<file path="src/rtl/cp0_pkg.sv">
// Shared constants for the coprocessor-0 block: register addresses,
// exception codes and SR/Cause field positions.
package cp0_pkg;

    localparam logic [4:0] ADDR_BADVADDR = 5'd8;
    localparam logic [4:0] ADDR_COUNT    = 5'd9;
    localparam logic [4:0] ADDR_COMPARE  = 5'd11;
    localparam logic [4:0] ADDR_SR       = 5'd12;
    localparam logic [4:0] ADDR_CAUSE    = 5'd13;
    localparam logic [4:0] ADDR_EPC      = 5'd14;
    localparam logic [4:0] ADDR_PRID     = 5'd15;

    typedef enum logic [4:0] {
        EXC_INT     = 5'd0,
        EXC_ADEL    = 5'd4,
        EXC_ADES    = 5'd5,
        EXC_SYSCALL = 5'd8,
        EXC_RI      = 5'd10,
        EXC_OV      = 5'd12
    } exc_code_e;

    localparam int SR_IE     = 0;
    localparam int SR_EXL    = 1;
    localparam int SR_IM_LO  = 8;
    localparam int IP_SW_LO  = 8;
    localparam int IP_HW_LO  = 10;
    localparam int EXC_LO    = 2;
    localparam int CAUSE_TI  = 30;
    localparam int CAUSE_BD  = 31;

endpackage

</file>
<file path="src/rtl/cp0_timer.sv">
// Count/Compare timer: prescaled 32-bit Count, Compare register and the
// sticky TI flag raised one cycle after Count matches Compare.
module cp0_timer #(
    parameter int COUNT_DIV = 2
) (
    input  logic        clk,
    input  logic        reset_n,
    input  logic        wr_count,
    input  logic        wr_compare,
    input  logic [31:0] wdata,
    output logic [31:0] count,
    output logic [31:0] compare,
    output logic        ti
);

    localparam int PW = (COUNT_DIV > 1) ? $clog2(COUNT_DIV) : 1;

    logic [PW-1:0] presc_q, presc_d;
    logic [31:0]   count_q, count_d;
    logic [31:0]   compare_q, compare_d;
    logic          ti_q, ti_d;
    logic          wrap;

    assign wrap = (presc_q == PW'(COUNT_DIV - 1));

    always_comb begin
        presc_d   = wrap ? '0 : presc_q + 1'b1;
        count_d   = count_q + 32'(wrap);
        compare_d = compare_q;
        ti_d      = ti_q | (count_q == compare_q);
        // A software load of Count restarts the prescale period.
        if (wr_count) begin
            count_d = wdata;
            presc_d = '0;
        end
        if (wr_compare) begin
            compare_d = wdata;
            ti_d      = 1'b0;
        end
    end

    always_ff @(posedge clk or negedge reset_n) begin
        if (!reset_n) begin
            presc_q   <= '0;
            count_q   <= '0;
            compare_q <= '0;
            ti_q      <= 1'b0;
        end else begin
            presc_q   <= presc_d;
            count_q   <= count_d;
            compare_q <= compare_d;
            ti_q      <= ti_d;
        end
    end

    assign count   = count_q;
    assign compare = compare_q;
    assign ti      = ti_q;

endmodule

</file>
<file path="src/rtl/cp0_ext.sv">
// Coprocessor 0 beside the M stage: SR/Cause/EPC/BadVAddr/PRId, interrupt and
// exception arbitration into Req. Define CP0_TIMER_EN to build the Count/Compare timer.
module cp0_ext
    import cp0_pkg::*;
#(
    parameter int          NUM_HWINT  = 6,
    parameter int          TIMER_LINE = 5,
    parameter int          COUNT_DIV  = 2,
    parameter logic [31:0] PRID_VAL   = 32'h0000_4220
) (
    input  logic                 clk,
    input  logic                 reset_n,
    input  logic                 en,
    input  logic [4:0]           CP0addr,
    input  logic [31:0]          CP0in,
    input  logic [31:0]          VPC,
    input  logic                 BDin,
    input  logic [4:0]           ExcCodeIn,
    input  logic [31:0]          BadVAddrIn,
    input  logic [NUM_HWINT-1:0] HWInt,
    input  logic                 EXLclr,
    output logic [31:0]          CP0out,
    output logic [31:0]          EPCout,
    output logic                 Req,
    output logic                 TimerIrq
);

    logic [7:0]  sr_im_q, sr_im_d;
    logic        sr_exl_q, sr_exl_d;
    logic        sr_ie_q, sr_ie_d;
    logic        bd_q, bd_d;
    logic [4:0]  exc_q, exc_d;
    logic [1:0]  ipsw_q, ipsw_d;
    logic [5:0]  iphw_q;
    logic [31:0] epc_q, epc_d;
    logic [31:0] badva_q, badva_d;

    logic [31:0] tmr_count, tmr_compare;
    logic        ti;
    logic [5:0]  hw_ext, hw_pend;
    logic        int_req, exc_req;

`ifdef CP0_TIMER_EN
    cp0_timer #(.COUNT_DIV(COUNT_DIV)) u_timer (
        .clk        (clk),
        .reset_n    (reset_n),
        .wr_count   (en && (CP0addr == ADDR_COUNT)),
        .wr_compare (en && (CP0addr == ADDR_COMPARE)),
        .wdata      (CP0in),
        .count      (tmr_count),
        .compare    (tmr_compare),
        .ti         (ti)
    );
`else
    logic [31:0] unused_count_div;
    assign unused_count_div = COUNT_DIV;
    assign tmr_count   = '0;
    assign tmr_compare = '0;
    assign ti          = 1'b0;
`endif

    always_comb begin
        hw_ext                 = '0;
        hw_ext[NUM_HWINT-1:0]  = HWInt;
        hw_pend                = hw_ext | (6'(ti) << TIMER_LINE);
    end

    // Live HWInt feeds arbitration directly; Cause.IP only shows it a cycle later.
    assign int_req  = (|({hw_pend, ipsw_q} & sr_im_q)) & sr_ie_q & ~sr_exl_q;
    assign exc_req  = (ExcCodeIn != EXC_INT) & ~sr_exl_q;
    assign Req      = (int_req | exc_req) & ~EXLclr & reset_n;
    assign EPCout   = epc_q;
    assign TimerIrq = ti;

    always_comb begin
        sr_im_d  = sr_im_q;
        sr_exl_d = sr_exl_q;
        sr_ie_d  = sr_ie_q;
        bd_d     = bd_q;
        exc_d    = exc_q;
        ipsw_d   = ipsw_q;
        epc_d    = epc_q;
        badva_d  = badva_q;
        if (en) begin
            case (CP0addr)
                ADDR_SR: begin
                    sr_im_d  = CP0in[SR_IM_LO +: 8];
                    sr_exl_d = CP0in[SR_EXL];
                    sr_ie_d  = CP0in[SR_IE];
                end
                ADDR_CAUSE: ipsw_d = CP0in[IP_SW_LO +: 2];
                ADDR_EPC:   epc_d  = CP0in;
                default:    ;
            endcase
        end
        if (Req) begin
            sr_exl_d = 1'b1;
            bd_d     = BDin;
            exc_d    = int_req ? EXC_INT : ExcCodeIn;
            epc_d    = BDin ? VPC - 32'd4 : VPC;
            if (!int_req && (ExcCodeIn == EXC_ADEL || ExcCodeIn == EXC_ADES))
                badva_d = BadVAddrIn;
        end
        if (EXLclr)
            sr_exl_d = 1'b0;
    end

    always_ff @(posedge clk or negedge reset_n) begin
        if (!reset_n) begin
            sr_im_q  <= '0;
            sr_exl_q <= 1'b0;
            sr_ie_q  <= 1'b0;
            bd_q     <= 1'b0;
            exc_q    <= '0;
            ipsw_q   <= '0;
            iphw_q   <= '0;
            epc_q    <= '0;
            badva_q  <= '0;
        end else begin
            sr_im_q  <= sr_im_d;
            sr_exl_q <= sr_exl_d;
            sr_ie_q  <= sr_ie_d;
            bd_q     <= bd_d;
            exc_q    <= exc_d;
            ipsw_q   <= ipsw_d;
            iphw_q   <= hw_ext;
            epc_q    <= epc_d;
            badva_q  <= badva_d;
        end
    end

    // mfc0 returns pre-write state; a same-cycle mtc0 is not forwarded.
    always_comb begin
        CP0out = '0;
        case (CP0addr)
            ADDR_BADVADDR: CP0out = badva_q;
            ADDR_COUNT:    CP0out = tmr_count;
            ADDR_COMPARE:  CP0out = tmr_compare;
            ADDR_SR: begin
                CP0out[SR_IM_LO +: 8] = sr_im_q;
                CP0out[SR_EXL]        = sr_exl_q;
                CP0out[SR_IE]         = sr_ie_q;
            end
            ADDR_CAUSE: begin
                CP0out[CAUSE_BD]      = bd_q;
                CP0out[CAUSE_TI]      = ti;
                CP0out[IP_HW_LO +: 6] = iphw_q;
                CP0out[IP_SW_LO +: 2] = ipsw_q;
                CP0out[EXC_LO +: 5]   = exc_q;
            end
            ADDR_EPC:      CP0out = epc_q;
            ADDR_PRID:     CP0out = PRID_VAL;
            default:       ;
        endcase
    end

endmodule

</file>
<file path="config.mk">
export PLATFORM = ihp-sg13g2
export DESIGN_NAME = cp0_ext
export DESIGN_NICKNAME = d
export VERILOG_FILES = /design/src/rtl/cp0_pkg.sv /design/src/rtl/cp0_timer.sv /design/src/rtl/cp0_ext.sv
export SDC_FILE = /design/constraint.sdc
export NUM_CORES = 1
export LEC_CHECK = 0
export BUFFER_PORTS_ARGS = -buffer_cell sg13g2_buf_2
export CORE_UTILIZATION = 52
export DETAILED_ROUTE_END_ITERATION = 7
export GPL_ROUTABILITY_DRIVEN = 0
export PLACE_DENSITY_LB_ADDON = 0.15
export SETUP_SLACK_MARGIN = 0.05
export SLEW_MARGIN = 20
export SYNTH_ARGS = -nofsm -noshare
export SYNTH_HDL_FRONTEND = slang
export SYNTH_SLANG_ARGS = --single-unit
</file>
<file path="constraint.sdc">
create_clock -name clk -period 1.5 [get_ports clk]
set_input_delay 0.075 -clock clk [delete_from_list [all_inputs] [get_ports clk]]
set_output_delay 0.075 -clock clk [all_outputs]
set_load 0.01 [all_outputs]
</file>
<file path="ihp-sg13g2_excerpts/config.mk">
# Some lines of ihp-sg13g2/config.mk
# The design's config.mk overrides what is set with ?=.
export DONT_USE_CELLS += \
sg13g2_lgcp_1 \
sg13g2_sighold \
sg13g2_slgcp_1 \
sg13g2_dfrbp_2
export IO_PLACER_V ?= Metal2
export IO_PLACER_H ?= Metal3
export MIN_ROUTING_LAYER    ?= Metal2
export MAX_ROUTING_LAYER    ?= Metal5
</file>
<file path="ihp-sg13g2_excerpts/tech.lef">
# Some lines of ihp-sg13g2/lef/sg13g2_tech.lef
LAYER Metal2
  TYPE ROUTING ;
  DIRECTION VERTICAL ;
  PITCH 0.48 ;
  WIDTH 0.20 ;
END Metal2
LAYER Metal3
  TYPE ROUTING ;
  DIRECTION HORIZONTAL ;
  PITCH 0.42 ;
  WIDTH 0.20 ;
END Metal3
LAYER Metal4
  TYPE ROUTING ;
  DIRECTION VERTICAL ;
  PITCH 0.48 ;
  WIDTH 0.20 ;
END Metal4
LAYER Metal5
  TYPE ROUTING ;
  DIRECTION HORIZONTAL ;
  PITCH 0.42 ;
  WIDTH 0.20 ;
END Metal5
# Some lines of ihp-sg13g2/lef/sg13g2_stdcell.lef
SITE CoreSite
  CLASS CORE ;
  SIZE 0.48 BY 3.78 ;
END CoreSite
</file>
<file path="ihp-sg13g2_excerpts/setRC.tcl">
# Some lines of ihp-sg13g2/setRC.tcl
# kohm/um and pF/um, for estimates until the routed wires are extracted.
set_layer_rc -layer Metal2 -resistance 2.53519E-03 -capacitance 1.69121E-04
set_layer_rc -layer Metal3 -resistance 1.54329E-03 -capacitance 1.82832E-04
set_layer_rc -layer Metal4 -resistance 6.31424E-04 -capacitance 1.66454E-04
set_layer_rc -layer Metal5 -resistance 6.84051E-04 -capacitance 8.57431E-05
set_wire_rc -signal -resistance 2.07259E-03 -capacitance 1.73072E-04
set_wire_rc -clock -resistance 2.48603E-03 -capacitance 1.44812E-04
</file>
<file path="ihp-sg13g2_excerpts/cells.lib">
/* Excerpt of the cell library that the flow read, with its values unchanged. Cells: for some kinds
   of gate, the type with the most instances after synthesis (run 1). It also covers part of the
   worst setup path after layout (run 1). Some of that path's arcs have their delay table, with only
   the index points near the path's slews and loads. Of an arc's conditions, only those that set its
   delay on the path are kept. Everything else is left out. */
/* ihp-sg13g2/lib/sg13g2_stdcell_typ_1p20V_25C.lib */
library (sg13g2_stdcell_typ_1p20V_25C) {
  delay_model : table_lookup;
  capacitive_load_unit (1,pf);
  leakage_power_unit : "1pW";
  time_unit : "1ns";
  voltage_unit : "1V";
  nom_temperature : 25;
  nom_voltage : 1.2;
  operating_conditions (sg13g2_stdcell_typ_1p20V_25C) {
    process : 1;
    temperature : 25;
    voltage : 1.2;
  }
  lu_table_template (TIMING_DELAY_7x7ds1) {
    variable_1 : input_net_transition;
    variable_2 : total_output_net_capacitance;
  }
  cell (sg13g2_a22oi_1) {
    area : 10.8486;
    cell_leakage_power : 138.865;
    pin (Y) {
      direction : "output";
      function : "!((A1*A2)+(B1*B2))";
      timing () {
        related_pin : "B1";
        timing_sense : negative_unate;
        timing_type : combinational;
        when : "(A1 * !A2)";
        cell_rise (TIMING_DELAY_7x7ds1) {
          index_1 ("0.0966, 0.174");
          index_2 ("0.001, 0.0234, 0.039");
          values ( \
            "0.0875936, 0.225227, 0.315707", \
            "0.108453, 0.259634, 0.350844" \
          );
        }
      }
    }
    pin (A1) {
      direction : "input";
      capacitance : 0.00310361;
    }
    pin (A2) {
      direction : "input";
      capacitance : 0.00309569;
    }
    pin (B1) {
      direction : "input";
      capacitance : 0.00303787;
    }
    pin (B2) {
      direction : "input";
      capacitance : 0.00301539;
    }
  }
  cell (sg13g2_buf_1) {
    area : 7.2576;
    pin (X) {
      direction : "output";
      function : "A";
      timing () {
        related_pin : "A";
        timing_sense : positive_unate;
        timing_type : combinational;
        cell_rise (TIMING_DELAY_7x7ds1) {
          index_1 ("0.0186, 0.0966, 0.174");
          index_2 ("0.001, 0.0234, 0.039");
          values ( \
            "0.0497009, 0.115315, 0.158891", \
            "0.0829743, 0.149228, 0.192875", \
            "0.103788, 0.170779, 0.214343" \
          );
        }
      }
    }
    pin (A) {
      direction : "input";
      capacitance : 0.00226339;
    }
  }
  cell (sg13g2_buf_8) {
    area : 23.5872;
    pin (X) {
      direction : "output";
      function : "A";
      timing () {
        related_pin : "A";
        timing_sense : positive_unate;
        timing_type : combinational;
        cell_rise (TIMING_DELAY_7x7ds1) {
          index_1 ("0.0186, 0.0966, 0.174");
          index_2 ("0.001, 0.1872");
          values ( \
            "0.0558704, 0.128711", \
            "0.0936785, 0.167695", \
            "0.118276, 0.194256" \
          );
        }
      }
    }
    pin (A) {
      direction : "input";
      capacitance : 0.00856578;
    }
  }
  cell (sg13g2_dfrbpq_1) {
    area : 48.9888;
    cell_leakage_power : 510.516;
    pin (Q) {
      direction : "output";
      function : "IQ";
    }
    pin (CLK) {
      direction : "input";
      capacitance : 0.00276968;
    }
    pin (D) {
      direction : "input";
      capacitance : 0.00141962;
    }
    pin (RESET_B) {
      direction : "input";
      capacitance : 0.00508666;
    }
    ff (IQ,IQN) {
      clear : "RESET_B'";
      clocked_on : "CLK";
      next_state : "D";
    }
  }
  cell (sg13g2_mux2_1) {
    area : 18.144;
    cell_leakage_power : 246.339;
    pin (X) {
      direction : "output";
      function : "(!S*A0)+(S*A1)";
    }
    pin (A0) {
      direction : "input";
      capacitance : 0.00278055;
    }
    pin (A1) {
      direction : "input";
      capacitance : 0.00288461;
    }
    pin (S) {
      direction : "input";
      capacitance : 0.00505031;
    }
  }
  cell (sg13g2_nand2_1) {
    area : 7.2576;
    cell_leakage_power : 81.2456;
    pin (Y) {
      direction : "output";
      function : "!(A*B)";
      timing () {
        related_pin : "A";
        timing_sense : negative_unate;
        timing_type : combinational;
        cell_fall (TIMING_DELAY_7x7ds1) {
          index_1 ("0.0966, 0.174, 0.3294");
          index_2 ("0.001, 0.0234");
          values ( \
            "0.0529312, 0.165599", \
            "0.0657727, 0.201198", \
            "0.083334, 0.257155" \
          );
        }
      }
    }
    pin (A) {
      direction : "input";
      capacitance : 0.00288593;
    }
    pin (B) {
      direction : "input";
      capacitance : 0.00297812;
    }
  }
  cell (sg13g2_nand4_1) {
    area : 10.8864;
    pin (Y) {
      direction : "output";
      function : "!(A*B*C*D)";
      timing () {
        related_pin : "D";
        timing_sense : negative_unate;
        timing_type : combinational;
        cell_fall (TIMING_DELAY_7x7ds1) {
          index_1 ("0.0186, 0.0966, 0.174");
          index_2 ("0.001, 0.0234, 0.039");
          values ( \
            "0.0829563, 0.26089, 0.383439", \
            "0.108794, 0.289985, 0.412895", \
            "0.1265, 0.313436, 0.436884" \
          );
        }
      }
    }
    pin (A) {
      direction : "input";
      capacitance : 0.00287103;
    }
    pin (B) {
      direction : "input";
      capacitance : 0.00301034;
    }
    pin (C) {
      direction : "input";
      capacitance : 0.00302907;
    }
    pin (D) {
      direction : "input";
      capacitance : 0.00299934;
    }
  }
  cell (sg13g2_o21ai_1) {
    area : 9.072;
    pin (Y) {
      direction : "output";
      function : "!((A1+A2)*B1)";
      timing () {
        related_pin : "B1";
        timing_sense : negative_unate;
        timing_type : combinational;
        when : "(!A1 * A2)";
        cell_rise (TIMING_DELAY_7x7ds1) {
          index_1 ("0.0186, 0.0966");
          index_2 ("0.001, 0.0234, 0.039");
          values ( \
            "0.0262113, 0.103863, 0.156151", \
            "0.049992, 0.147256, 0.200681" \
          );
        }
      }
    }
    pin (A1) {
      direction : "input";
      capacitance : 0.00337155;
    }
    pin (A2) {
      direction : "input";
      capacitance : 0.0033406;
    }
    pin (B1) {
      direction : "input";
      capacitance : 0.00320963;
    }
  }
}
</file>
Word level (Yosys, flattened, before mapping)

Cells that the tools add are included.

Add/subtract/negate cells: 1
Equality and inequality tests: 7
Muxes and demuxes: 15
Bitwise gates (word level): 9
Reductions and logical operators: 14

Operators with widths:

| cell                  | number |
|---|---|
| $mux 32               | 4 |
| $pmux 8 s5            | 1 |
| $sub 32x3->32 const B | 1 |
| $pmux 14 s2           | 1 |
| $eq 5x4->1 const B    | 5 |
| $pmux 5 s4            | 1 |
| $pmux 2 s3            | 2 |
| $eq 5x3->1 const B    | 2 |
| $reduce_and 2->1      | 5 |
| $and 8x8->8           | 1 |
| $reduce_or 8->1       | 1 |
| $reduce_bool 3->1     | 2 |
| $and 1x1->1           | 5 |
| $mux 5                | 1 |
| $reduce_bool 5->1     | 1 |
| $mux 1                | 4 |
| $reduce_bool 2->1     | 2 |
| $not 1->1             | 2 |
| $pmux 1 s2            | 1 |
| $logic_and 1x1->1     | 1 |
| $logic_not 1->1       | 1 |
| $logic_or 1x1->1      | 1 |
| $or 1x1->1            | 1 |

Register bits: 88
Input bits: 117
Output and inout bits: 66
Logic and storage cells: 55

Logic depth before layout (Yosys ltp)

Gate-level depths: netlist (run 1).

Word-level depth: 9
Mapped depth: 8
Gate-level depth less buffers: 5

Least setup slack after synthesis (run 1)

No wires, ideal clock.

Kind: register to register
Start: reg sr_im_q[1]
End: reg badva_q[10]
Setup time: 0.118 ns
Arrival time: 0.973 ns
Data required time: 1.382 ns
Slack: 0.409 ns
Stages on the path, launching flop included: 8
Buffers on the path: 2
Clock period less this slack: 1.091 ns
Path through: dfrbpq_1 > a22oi_1 > nand4_1 > nand2_2 > nand4_1 > buf_4 > buf_8 > mux2_1

Word-level cells in the longest chain between the ends: 8
Elaborated cells on any way between the ends: 10
Those cells by class: bitwise: 6; reduce/logical: 4

RTL lines:

| what                         | RTL line       | source |
|---|---|---|
| start: declaration           | cp0_ext.sv:28  | `logic [7:0] sr_im_q, sr_im_d;` |
| start signal: assignment     | cp0_ext.sv:120 | `sr_im_q <= sr_im_d;` |
| $and 8x8->8 *                | cp0_ext.sv:69  | `assign int_req = (\|({hw_pend, ipsw_q} & sr_im_q)) & sr_ie_q & ~sr_exl_q;` |
| $reduce_or 8->1 *            | cp0_ext.sv:69  |  |
| $and 1x1->1 * (2 in a row)   | cp0_ext.sv:69  |  |
| $or 1x1->1                   | cp0_ext.sv:71  | `assign Req = (int_req \| exc_req) & ~EXLclr & reset_n;` |
| $and 1x1->1 (2 in a row)     | cp0_ext.sv:71  |  |
| $reduce_and 2->1 (no line) * | -              |  |
| end signal: assignment       | cp0_ext.sv:128 | `badva_q <= badva_d;` |
| end: declaration             | cp0_ext.sv:36  | `logic [31:0] badva_q, badva_d;` |

Mark *: on every way between the ends. The rest lies on a longest branch, timed or not.
A chain may end at the register's enable or synchronous reset.

Worst setup path in the final report (run 1)

Start: in HWInt[2]
End: reg epc_q[11], in the netlist EPCout[11]

Word-level cells in the longest chain between the ends: 9
Elaborated cells on any way between the ends: 11
Those cells by class: mux: 1; bitwise: 6; reduce/logical: 4

RTL lines:

| what                        | RTL line       | source |
|---|---|---|
| start: declaration          | cp0_ext.sv:20  | `input logic [NUM_HWINT-1:0] HWInt,` |
| $and 8x8->8 *               | cp0_ext.sv:69  |  |
| $reduce_or 8->1 *           | cp0_ext.sv:69  |  |
| $and 1x1->1 * (2 in a row)  | cp0_ext.sv:69  |  |
| $or 1x1->1 *                | cp0_ext.sv:71  |  |
| $and 1x1->1 * (2 in a row)  | cp0_ext.sv:71  |  |
| $reduce_bool 2->1 (no line) | -              |  |
| $reduce_and 2->1 (no line)  | -              |  |
| end signal: assignment      | cp0_ext.sv:127 | `epc_q <= epc_d;` |
| end: declaration            | cp0_ext.sv:35  | `logic [31:0] epc_q, epc_d;` |

Marked as above.

The excerpt's cells in the synthesized netlist (run 1)

Instances and area:

| cell type        | number | total area (sq um) |
|---|---|---|
| dfrbpq_1         | 88     | 4311.0 |
| mux2_1           | 78     | 1415.2 |
| nand2_1          | 65     | 471.7 |
| a22oi_1          | 42     | 455.6 |
| o21ai_1          | 42     | 381.0 |
| buf_1            | 12     | 87.1 |
| nand4_1          | 5      | 54.4 |
| buf_8            | 4      | 94.3 |
| other types (21) | 144    | 1509.6 |
| total            | 480    | 8780.1 |

Cell delays on the worst setup path of the routed design (run 1)

Extracted parasitics: loads include the wires, and delays are computed at the effective capacitance, not at the whole load.

Kind: input to register
Arrival at the input port: 0.0750 ns

Arcs:

| cell type     | arc   | transitions | wire delay to the input (ns) | input slew (ns) | fanout | output load (pF) | arc delay (ns) | arrival at the output (ns) |
|---|---|---|---|---|---|---|---|---|
| dlygate4sd3_1 | A->X  | fall->fall  | 0.0001                       | 0.0002          | 1      | 0.0102           | 0.3808         | 0.4559 |
| buf_2         | A->X  | fall->fall  | 0.0002                       | 0.0579          | 2      | 0.0086           | 0.0896         | 0.5457 |
| a22oi_1       | B2->Y | fall->rise  | 0.0001                       | 0.0271          | 1      | 0.0082           | 0.0950         | 0.6408 |
| nand4_1       | D->Y  | rise->fall  | 0.0002                       | 0.1071          | 2      | 0.0116           | 0.1969         | 0.8379 |
| a22oi_1       | B1->Y | fall->rise  | 0.0002                       | 0.1650          | 2      | 0.0073           | 0.1481         | 0.9862 |
| buf_1         | A->X  | rise->rise  | 0.0001                       | 0.1173          | 1      | 0.0055           | 0.1018         | 1.0880 |
| buf_1         | A->X  | rise->rise  | 0.0001                       | 0.0349          | 1      | 0.0113           | 0.0870         | 1.1750 |
| buf_8         | A->X  | rise->rise  | 0.0002                       | 0.0547          | 8      | 0.0405           | 0.0887         | 1.2640 |
| buf_8         | A->X  | rise->rise  | 0.0005                       | 0.0337          | 6      | 0.0265           | 0.0731         | 1.3376 |
| buf_1         | A->X  | rise->rise  | 0.0006                       | 0.0267          | 8      | 0.0318           | 0.1421         | 1.4802 |
| nand2_1       | A->Y  | rise->fall  | 0.0005                       | 0.1354          | 1      | 0.0051           | 0.0821         | 1.5629 |
| o21ai_1       | B1->Y | fall->rise  | 0.0000                       | 0.0594          | 1      | 0.0028           | 0.0458         | 1.6088 |

Arrival time: 1.6088 ns
Data required time: 1.7050 ns
Slack: 0.0961 ns

==> key figures, run 1 <==
Run status
  – Status: finished, violations left
  – Failing checks: max-fanout violations

Timing
  – Relative slew slack: between 80 and 90%
  – Minimum clock period: 1.40 ns
  – Max Clock Skew: between 0.006 and 0.007 ns
  – Slew @ Worst Pin: 0.289 ns
  – Max-fanout violation count: 1
  – Fmax: a little over 700 MHz
  – Slew Limit Fails: 0
  – Hold_ws: 0.0117 ns
  – Finish-stage setup viols: 0
  – Final Hold Viols: 0
  – Tcrit/Tclk final: just over 90%
  – RSZ-0062 raised after global routing: true

Global routing
  – Vias in the first global route: about 4900
  – First-pass GRT wire length: 34.1 mm
  – Initial antenna violation count: 0
  – Largest net degree at the start of global routing: 17
  – Gr usage total: ~11%
  – Grt total ovfl: 0

Hold path
  – Hold Crit Class: in2reg
  – Worst Hold Depth: 3
  – Hold_sp: VPC[11]

Critical path
  – Crit-path cells: dlygate4sd3_1 > buf_2 > a22oi_1 > nand4_1 > a22oi_1 > buf_1 > buf_1 > buf_8 > buf_8 > buf_1 > nand2_1 > o21ai_1
  – Delay-heaviest family, CP: buffers and inverters
  – Worst path bufs/invs: 7
  – Nature of the critical path endpoint: register
  – R2R Path End: EPCout[11]
  – CP dominant cell by count: buf_1
  – R2R cell count: 10
  – WS Path Type: in2reg
  – Crit-path slowest cell: dlygate4sd3_1
  – CP max stage delay: 0.38 ns
  – CP Max Fanout: 8
  – Startpoint Class: input port
  – Worst setup path end: EPCout[11]
  – Reg2Reg Setup Slack: between 0.09 and 0.1 ns
  – CP Data Required Time: around 1.7 ns
  – Arr. time, crit path: 1.61 ns
  – R2r startpoint: ipsw_q[1]
  – Worst setup startpoint: HWInt[2]
  – Crit path depth: 12

Finish
  – Layout area overhead: 42.4%
  – Net count, final: roughly 920
  – Fillers: 707
  – Antenna diode instance count: 0
  – Post-Route Utilization: roughly 75%
  – Share of layout cells above drive strength 1: between 20 and 30%
  – Multi-input logic area: ~4000 um2
  – Final non-filler cell area: 12500 um2
  – Reg area: around 4300 um2

Pwr
  – Total power: ~6.5 mW
  – Seq pwr share: around three fifths
  – Cell Pwr Density: between 500 and 600 nW/um2
  – Switching share of power: 19.8%
  – Clock share of power: between 20% and 30%
  – Lkg Pwr: between 300 and 400 nW
  – Peak VDD IR: ~7.4 mV
  – Sw Pwr: 1.28 mW
  – Pint: ~5.2 mW
  – Comb power frac: 16.6%

Detailed routing
  – TritonRoute pass-1 iters: 4
  – Residual DRC: 0
  – Vias: approximately 4700
  – Initial drt markers: roughly 230
  – Final wirelength: ~23 mm
  – Post-DR wirelength/cell: ~28 um
  – Via density: just under 6
  – Post-route antenna net violation count: 0

Synth
  – Distinct cell type count after synthesis: 29
  – Area leader, netlist: dfrbpq_1
  – Post-synth top area share: 49.1%
  – YS warnings: 1
  – Syn avg cell area: about 18 um2
  – Synthesis-stage register bit count: 88
  – Mapped Cells: 480
  – Mapped Area: around 9000 um2
  – Area contributors post-synth: dfrbpq_1 49%, mux2_1 16%, nand2_1 5.4%
  – Syn Nets: between 500 and 600
  – Register area share after synthesis: about half

CTS
  – Clock root buffer: buf_4
  – CTS H-tree depth: 4
  – CTS clk-pin slew, worst paths: ~0.040 ns
  – CTS tree: built
  – Bufs on Longest Clock Path: 2
  – Total clock sinks: 88
  – Clock buffer count from CTS: 17
  – Worst-Skew Late Latency: approximately 0.33 ns

Flow run
  – Max cap viols: 0

Floorplan
  – Die X-Extent: 165 um
  – Tap cells: 0
  – Starting Density: between 50% and 60%
  – Die area: between 20000 and 30000 um2
  – Die H: 165 um
  – I/O Pins: 183
  – Rows: 34
  – Core area: between 15000 and 20000 um2

Place
  – Port Buf Inserts: ~180
  – Detailed Place HPWL: ~17 mm
  – Placed Area: 10600 um2
worst reg2reg max path, stage by stage (launching register included):
cell and delay [ns]:
dfrbpq_2 0.20, a22oi_1 0.11, nand4_1 0.20, a22oi_1 0.15, buf_1 0.10, buf_1 0.09, buf_8 0.09, buf_8 0.07
buf_1 0.14, nand2_1 0.08, o21ai_1 0.05
final cells by class:
type                    count  area share (%)
clock buffers              17            3.13
clock inverters             8           0.348
inverters                  23            1.00
multi-input cells         333            31.7
flip-flops and latches     88            34.5
tie cells                   1          0.0580
repair buffers            338            29.3
power groups by stage:
| stage | Sequential, mW | Clock, mW | Combinational (mW) |
|---|---|---|---|
| final | 3.95 | 1.44 | 1.07 |
| after global routing | 3.99 | 1.55 | 1.16 |
| after CTS | 3.94 | 1.46 | 1.04 |
| after detailed placement | 3.97 | 0 | 0.897 |
| after global placement | 3.96 | 0 | 0.884 |
| after floorplan | 3.93 | 0 | 0.460 |
through the flow:
stage / setup slack [ns] / TNS (ns) / instances
after global routing: -0.0110 / -0.0263 / 808
after CTS: 0.0245 / 0 / 791
after floorplan: 0.409 / 0 / 480
final: 0.0961 / 0 / 808
after global placement: 0.164 / 0 / 686
after detailed placement: 0.129 / 0 / 686
cells by family (layout without fill, tap and decap cells):
| group | count (synthesis) | in the layout | share of synthesized area (%) |
|---|---|---|---|
| xor gates and xnor gates | 23 | 23 | 3.80 |
| AOI/OAI and AO/OA | 95 | 95 | 10.8 |
| DFF | 88 | 88 | 49.1 |
| muxes | 78 | 78 | 16.1 |
| and+or+nand+nor | 137 | 137 | 14.4 |
| other | 1 | 1 | 0.0827 |
| buffers and inverters | 58 | 386 | 5.70 |
state kept, by name, indices dropped and copies added, names as in the netlist:
register and flops:
EPCout 32, badva_q 32, sr_im_q 8, iphw_q 6, exc_q 5, ipsw_q 2
bd_q 1, sr_exl_q 1, sr_ie_q 1
how the worst min path moves through the flow:
stage | to | slack, ns
floorplan | iphw_q[0] | 0.11
global placement | iphw_q[5] | 0.18
detailed placement | iphw_q[5] | 0.17
CTS | EPCout[7] | 0.00008
global route | EPCout[5] | 0.0001
finish | EPCout[11] | 0.01
synthesized netlist by cell type:
cell	n
dfrbpq_1	88
mux2_1	78
nand2_1	65
a22oi_1	42
o21ai_1	42
inv_1	23
xnor2_1	20
buf_2	15
buf_1	12
nor3_1	11
nor4_1	10
nor2_1	9
or2_1	9
a21oi_1	8
nor4_2	7
nand4_1	5
nor2b_1	5
buf_4	4
buf_8	4
or4_1	4
a21o_1	3
nand2b_1	3
or3_1	3
xor2_1	3
nand2_2	2
nand3_1	2
and2_1	1
nand3b_1	1
tielo	1
metal layers:
| metal | vias to the layer above | wire [um] | global-route usage [%] | share of wire, % |
|---|---|---|---|---|
| Metal4 | 0 | 578 | 0.220 | 2.5 |
| Metal1 | 2421 | - | - | - |
| Metal2 | 2188 | 12400 | 28.1 | 54 |
| Metal3 | 114 | 10000 | 17.8 | 44 |
| Metal5 | - | 0 | 0 | 0 |
placed cells by master, fill, tap and decap left out, types with 21 or more instances in the layout:
cell,netlist,layout
dfrbpq_1,88,85
buf_2,15,190
nand2_1,65,65
inv_1,23,31
buf_8,4,21
mux2_1,78,78
a22oi_1,42,42
dlygate4sd3_1,0,83
buf_1,12,56
o21ai_1,42,42
what timing repair did:
item                                    CTS  global route
resized for setup                         2            10
endpoints found under the setup margin    1            34
hold buffers                             77             6
pin swaps                                 2             5
setup buffers                             3            12
endpoints found under the hold margin    79             6
(Power assumes the default switching activity.)
==> run 2, diff against run 1 <==
==> constraint.sdc (replaced) <==
create_clock -name clk -period 1.5 [get_ports clk]
set_input_delay 0.3 -clock clk [delete_from_list [all_inputs] [get_ports clk]]
set_output_delay 0.3 -clock clk [all_outputs]
set_load 0.01 [all_outputs]
==> run 2 against run 1 <==
Net effect: the flow finishes with violations (max-fanout violations, negative setup slack); routed wire length decreased by 6.4%; worst hold slack improved by 0.046 ns; final cell count decreased by 8.4%; critical path depth decreased by 5; sequential share of layout area increased by 2.9 points; clock skew decreased by 0.0010 ns; setup slack got worse by 0.14 ns; combinational power decreased by 9%; non-clock buffer count decreased by 68; via count decreased by 6.9%; critical endpoint is now Req; largest cell class unchanged.
==> key figures, run 2 (synthesized netlist as in run 1, its figures left out) <==
Timing
  – Slew Limit Fails: 0 (unchanged)
  – RSZ-0062 raised after global routing: true
  – Minimum clock period: 1.55 ns (+0.144 ns)
  – Max Clock Skew: 0.00510 ns (-0.00101 ns)
  – Max-fanout violation count: 1 (unchanged)
  – Slew @ Worst Pin: 0.273 ns (-0.0156 ns)
  – Fmax: 646 MHz (-9.3%)
  – Tcrit/Tclk final: 103% (+9.6 points)
  – Finish-stage setup viols: 1 (+1)
  – Relative slew slack: 89.1% (+0.62 points)
  – Hold_ws: 0.0574 ns (+0.0457 ns)
  – Final WS setup: -0.0483 ns (-0.144 ns)
  – Final Hold Viols: 0 (unchanged)

Pwr
  – Lkg Pwr: 403 nW (+9.2%)
  – Cell Pwr Density: 552 nW/um2 (+6.7%)
  – Peak VDD IR: 6.62 mV (-11%)
  – Total power: 6.38 mW (-1.3%)

Global routing
  – Gr usage total: 10.5% (-0.77 points)
  – Largest net degree at the start of global routing: 17 (unchanged)
  – Initial antenna violation count: 0 (unchanged)
  – Vias in the first global route: 4518 (-8.5%)
  – Grt total ovfl: 0 (unchanged)
  – First-pass GRT wire length: 31.6 mm (-7.3%)

Finish
  – Net count, final: 851 (-7.4%)
  – Multi-input logic area: 3990 um2 (+0.69%)
  – Most frequent cells in the layout: 193 x buf_2, 80 x dfrbpq_1, 78 x mux2_1, 64 x nand2_1, 48 x buf_1
  – Final non-filler cell area: 11600 um2 (-7.6%)
  – Commonest non-fill, non-tap cell in the layout: buf_2
  – Fin cells: 740 (-8.4%)
  – Fillers: 792 (+12%)
  – Reg area: 4330 um2 (+0.21%)
  – Layout area overhead: 31.7%
  – Antenna diode instance count: 0 (unchanged)
  – Share of layout cells above drive strength 1: 35.4% (+7.2 points)

Run status
  – Failing checks: max-fanout violations, negative setup slack
  – Status: finished, violations left

CTS
  – CTS tree: built
  – Total clock sinks: 88 (unchanged)
  – CTS clk-pin slew, worst paths: 0.04 ns (about the same)
  – Clock root buffer: buf_4
  – Clock buffer count from CTS: 17 (unchanged)
  – Bufs on Longest Clock Path: 2 (unchanged)
  – Worst-Skew Late Latency: 0.34 ns (about the same)
  – CTS H-tree depth: 4 (unchanged)
  – CTS Hold Bufs: 0 (-100%)

Detailed routing
  – Residual DRC: 0 (unchanged)
  – Via density: 5.94 (+1.6%)
  – Initial drt markers: 186 (-17%)
  – Final wirelength: 21.5 mm (-6.4%)
  – Post-route antenna net violation count: 0 (unchanged)
  – TritonRoute pass-1 iters: 4 (unchanged)
  – Post-DR wirelength/cell: 29.1 um (+2.2%)
  – Vias: 4396 (-6.9%)

Hold path
  – Hold Crit Class: in2reg

Place
  – Port Buf Inserts: 181 (unchanged)
  – Worst slack, placed: -0.0867 ns (-0.215 ns)
  – Detailed Place HPWL: 17.4 mm (+0.55%)
  – Cell count after placement: 697 (+1.6%)
  – Placed Area: 10800 um2 (+2.0%)

Flow run
  – Max cap viols: 0 (unchanged)

Critical path
  – Reg2Reg Setup Slack: 0.12 ns (+0.02 ns)
  – Arr. time, crit path: 1.25 ns (-0.36 ns)
  – Nature of the critical path endpoint: primary output
  – WS Path Type: reg2out
  – Startpoint Class: register
  – CP Data Required Time: 1.20 ns (-0.50 ns)
  – CP Max Fanout: 2 (-6)

Floorplan
  – Tap cells: 0 (unchanged)
  – Rows: 34 (unchanged)
  – Starting Density: 52.7% (unchanged)
  – Core area: 16700 um2 (unchanged)
  – I/O Pins: 183 (unchanged)
  – Die X-Extent: 165 um (unchanged)
  – Die H: 165 um (unchanged)
  – Die area: 27200 um2 (unchanged)
-- run 2: cell types whose count changed in the layout (fill, tap and decap cells not counted), sizes merged --
cell         previous run  this run
buf                   272       287
dlygate4sd3            83         0
-- run 2: timing repair --
item	CTS	global route
pin swaps	4	9
setup endpoints to repair	26	54
setup buffers	8	10
hold endpoints to repair	0	0
resized for setup	6	34
-- run 2: path summary, 6_finish.rpt --
path | from | to | depth (start not counted)
worst max-delay path | sr_im_q[3] | Req | 7
worst min-delay path | HWInt[5] | iphw_q[5] | 1
worst max register to register | sr_im_q[3] | badva_q[2] | 10
worst min register to register | exc_q[4] | exc_q[4] | 2
max in group asynchronous | reset_n | iphw_q[0] | 4
min in group asynchronous | reset_n | EPCout[9] | 2
-- run 2: cell type report --
class                   instances  area share, %
tie cells                       1         0.0628
clock inverters                 8          0.377
repair buffers                270           23.1
multi-input cells             333           34.5
inverters                      23           1.13
flip-flops and latches         88           37.4
clock buffers                  17           3.39
-- run 2: worst max-delay path: stages, from the launching register on --
cell	delay (ns)
dfrbpq_2	0.18
a22oi_1	0.10
nand4_1	0.18
buf_2	0.12
a22oi_1	0.10
buf_2	0.12
inv_4	0.03
buf_8	0.07
-- run 2: where the power goes --
| group | switching (mW) | internal (mW) |
|---|---|---|
| logic | 0.431 | 0.545 |
| registers | 0.205 | 3.74 |
| clock network | 0.633 | 0.821 |
-- run 2: routing by layer --
metal,global-route usage (%),share of wire (%),wire (um),up-vias
Metal1,-,-,-,2283
Metal2,26.3,53,11400,2025
Metal3,16.7,45,9650,88
Metal4,0,2.2,465,0
Metal5,0,0,0,-
-- run 2: metrics by stage --
| step | TNS, ns | utilization (%) |
|---|---|---|
| global route | -0.140 | 69.4 |
| finish | -0.0483 | 69.4 |
| global placement | -0.401 | 64.7 |
| floorplan | 0 | - |
| CTS | -0.0533 | 67.9 |
| detailed placement | -0.839 | 64.7 |
==> run 3, diff against run 2 <==
- CELL_PAD_IN_SITES_DETAIL_PLACEMENT: unset -> 1
- CELL_PAD_IN_SITES_GLOBAL_PLACEMENT: unset -> 2
- CORE_UTILIZATION: 52 -> 33
- TNS_END_PERCENT: unset -> 10
==> run 3 against run 2 <==
Net effect: the run still ends with max-fanout violations, negative setup slack unresolved; die area grew 44%; count of clock-buffer cells in the layout did not move; combinational power up 1%; clock skew decreased by 0.0016 ns; global-route usage decreased by 2.1 points; total power is 15% higher; critical path depth unchanged; final cell count decreased by 1.8%; sequential cell count stayed put; core utilization down 23 points; non-clock buffer count decreased by 13; via count is 2.7% lower.
==> key figures, run 3 (synthesized netlist as in run 1, its figures left out) <==
Timing
  – Final Hold Viols: 0 (unchanged)
  – RSZ-0062 raised after global routing: true
  – Fmax: 653 MHz (+1.1%)
  – Final WS setup: -0.0315 ns (+0.0168 ns)
  – Slew @ Worst Pin: 0.297 ns (+0.0233 ns)
  – Tcrit/Tclk final: 102% (-1.1 points)
  – Relative slew slack: 88.2% (-0.93 points)
  – Minimum clock period: 1.53 ns (-0.0168 ns)
  – Max Clock Skew: 0.00349 ns (-0.00161 ns)
  – Max-fanout violation count: 1 (unchanged)
  – Slew Limit Fails: 0 (unchanged)
  – Finish-stage setup viols: 1 (unchanged)

Detailed routing
  – Via density: 5.88 (-0.94%)
  – Vias: 4278 (-2.7%)
  – Residual DRC: 0 (unchanged)
  – WL Metal2: 12.9 mm (+13%)
  – Final wirelength: 24.6 mm (+14%)
  – Metal4 Wirelength: 116 um (-75%)
  – Metal3 WL post-DR: 11.6 mm (+20%)
  – Post-DR wirelength/cell: 33.9 um (+17%)
  – Initial drt markers: 171 (-8.1%)
  – Post-route antenna net violation count: 0 (unchanged)
  – Highest Signal Layer: Metal4
  – TritonRoute pass-1 iters: 4 (unchanged)

Floorplan
  – Rows: 42 (+24%)
  – Die area: 39300 um2 (+44%)
  – I/O Pins: 183 (unchanged)
  – Tap cells: 0 (unchanged)
  – Starting Density: 34.0% (-19 points)
  – Die X-Extent: 198 um (+20%)
  – Core area: 25800 um2 (+55%)
  – Die H: 198 um (+20%)

Critical path
  – Nature of the critical path endpoint: primary output
  – Arr. time, crit path: 1.23 ns (-0.02 ns)
  – Startpoint Class: register
  – Worst path bufs/invs: 4 (unchanged)
  – Delay-heaviest family, CP: buffers and inverters
  – CP Max Fanout: 3 (+1)
  – CP Data Required Time: 1.20 ns (about the same)
  – WS Path Type: reg2out
  – Crit-path cells: a22oi_1 > nand4_1 > buf_2 > a22oi_1 > buf_2 > inv_2 > buf_8
  – CP max stage delay: 0.21 ns (+0.03 ns)
  – Crit-path slowest cell: dfrbpq_1

Pwr
  – Total power: 7.33 mW (+15%)
  – Lkg Pwr: 895 nW (+120%)
  – Comb power frac: 13.5% (-1.8 points)
  – Clock share of power: 32.6% (+9.8 points)
  – Pint: 5.90 mW (+16%)
  – Seq pwr share: 53.9% (-8.0 points)
  – Peak VDD IR: 7.58 mV (+14%)
  – Sw Pwr: 1.42 mW (+12%)
  – Switching share of power: 19.4% (-0.49 points)
  – Cell Pwr Density: 613 nW/um2 (+11%)

Finish
  – Commonest non-fill, non-tap cell in the layout: buf_2
  – Reg area: 4310 um2 (-0.25%)
  – Layout area overhead: 36.1%
  – Antenna diode instance count: 0 (unchanged)
  – Net count, final: 838 (-1.5%)
  – Most frequent cells in the layout: 190 x buf_2, 86 x dfrbpq_1, 78 x mux2_1, 63 x nand2_1
  – Multi-input logic area: 3980 um2 (-0.23%)
  – Fillers: 1753 (+120%)
  – Share of layout cells above drive strength 1: 35.1% (-0.33 points)

Flow run
  – Max cap viols: 0 (unchanged)

Run status
  – Failing checks: max-fanout violations, negative setup slack
  – Status: finished, violations left

Hold path
  – Hold Crit Class: in2reg

Place
  – Worst slack, placed: -0.237 ns (-0.151 ns)
  – Detailed Place HPWL: 20.3 mm (+16%)
  – Port Buf Inserts: 181 (unchanged)

CTS
  – Total clock sinks: 88 (unchanged)
  – Worst-Skew Late Latency: 0.30 ns (-0.04 ns)
  – Clock root buffer: buf_8
  – CTS clk-pin slew, worst paths: 0.03 ns (about the same)
  – CTS tree: built
  – CTS H-tree depth: 4 (unchanged)
  – Clock buffer count from CTS: 17 (unchanged)
  – Bufs on Longest Clock Path: 2 (unchanged)

Global routing
  – First-pass GRT wire length: 36.6 mm (+16%)
  – Largest net degree at the start of global routing: 17 (unchanged)
  – Initial antenna violation count: 0 (unchanged)
  – Gr usage total: 8.42% (-2.1 points)
  – Grt total ovfl: 0 (unchanged)
  – Vias in the first global route: 4929 (+9.1%)
run 3: cell count changes in the layout (fill, tap and decap cells not counted), moves of 3 or more:
cell | before | now
dfrbpq_2 | 8 | 2
dfrbpq_1 | 80 | 86
buf_1 | 48 | 35
buf_8 | 33 | 22
buf_2 | 193 | 190
buf_16 | 0 | 19
buf_4 | 13 | 8
run 3: power by group through the flow:
stage | combinational (mW) | clock (mW) | sequential (mW)
floorplan | 0.460 | 0 | 3.93
global placement | 0.946 | 0 | 3.97
detailed placement | 0.959 | 0 | 3.98
CTS | 0.992 | 2.44 | 3.95
global route | 1.08 | 2.53 | 3.99
finish | 0.988 | 2.39 | 3.95
run 3: final cells by class:
class                   instances  share of cell area, %
clock buffers                  17                   6.27
clock inverters                 8                  0.364
inverters                      23                   1.06
multi-input cells             333                   33.3
flip-flops and latches         88                   36.1
tie cells                       1                 0.0607
repair buffers                257                   22.8
run 3: metrics by stage:
stage	util, %	area [um2]	cells	hold slack (ns)	setup TNS, ns
2_1_floorplan	-	8780	480	0.263	0
3_3_place_gp	42.2	10900	696	0.274	-0.0517
3_5_place_dp	42.3	10900	697	0.280	-3.57
4_1_cts	45.8	11800	729	0.0725	-0.0704
5_1_grt	46.2	11900	727	0.0596	-0.166
6_report	46.2	11900	727	0.0931	-0.0315
run 3: path summary, 6_finish.rpt:
kind	cells past startpoint	slack (ns)	to	start
worst max register to register	11	0.11	EPCout[26]	sr_im_q[6]
worst max-delay path	7	-0.03	Req	sr_im_q[6]
max in group asynchronous	4	0.49	bd_q	reset_n
min in group asynchronous	2	0.38	iphw_q[5]	reset_n
worst min-delay path	1	0.09	iphw_q[5]	HWInt[5]
worst min register to register	2	0.29	exc_q[1]	exc_q[1]
run 3: layer usage:
layer,vias to the layer above,GRT usage (%)
Metal1,2256,-
Metal2,2001,19.9
Metal3,21,14.3
Metal4,0,0
Metal5,-,0
run 3: what timing repair did:
action,CTS,global route
setup buffers,7,1
gates resized for setup,17,13
pin swaps,2,4
hold buffers,0,0
endpoints found under the setup margin,40,83
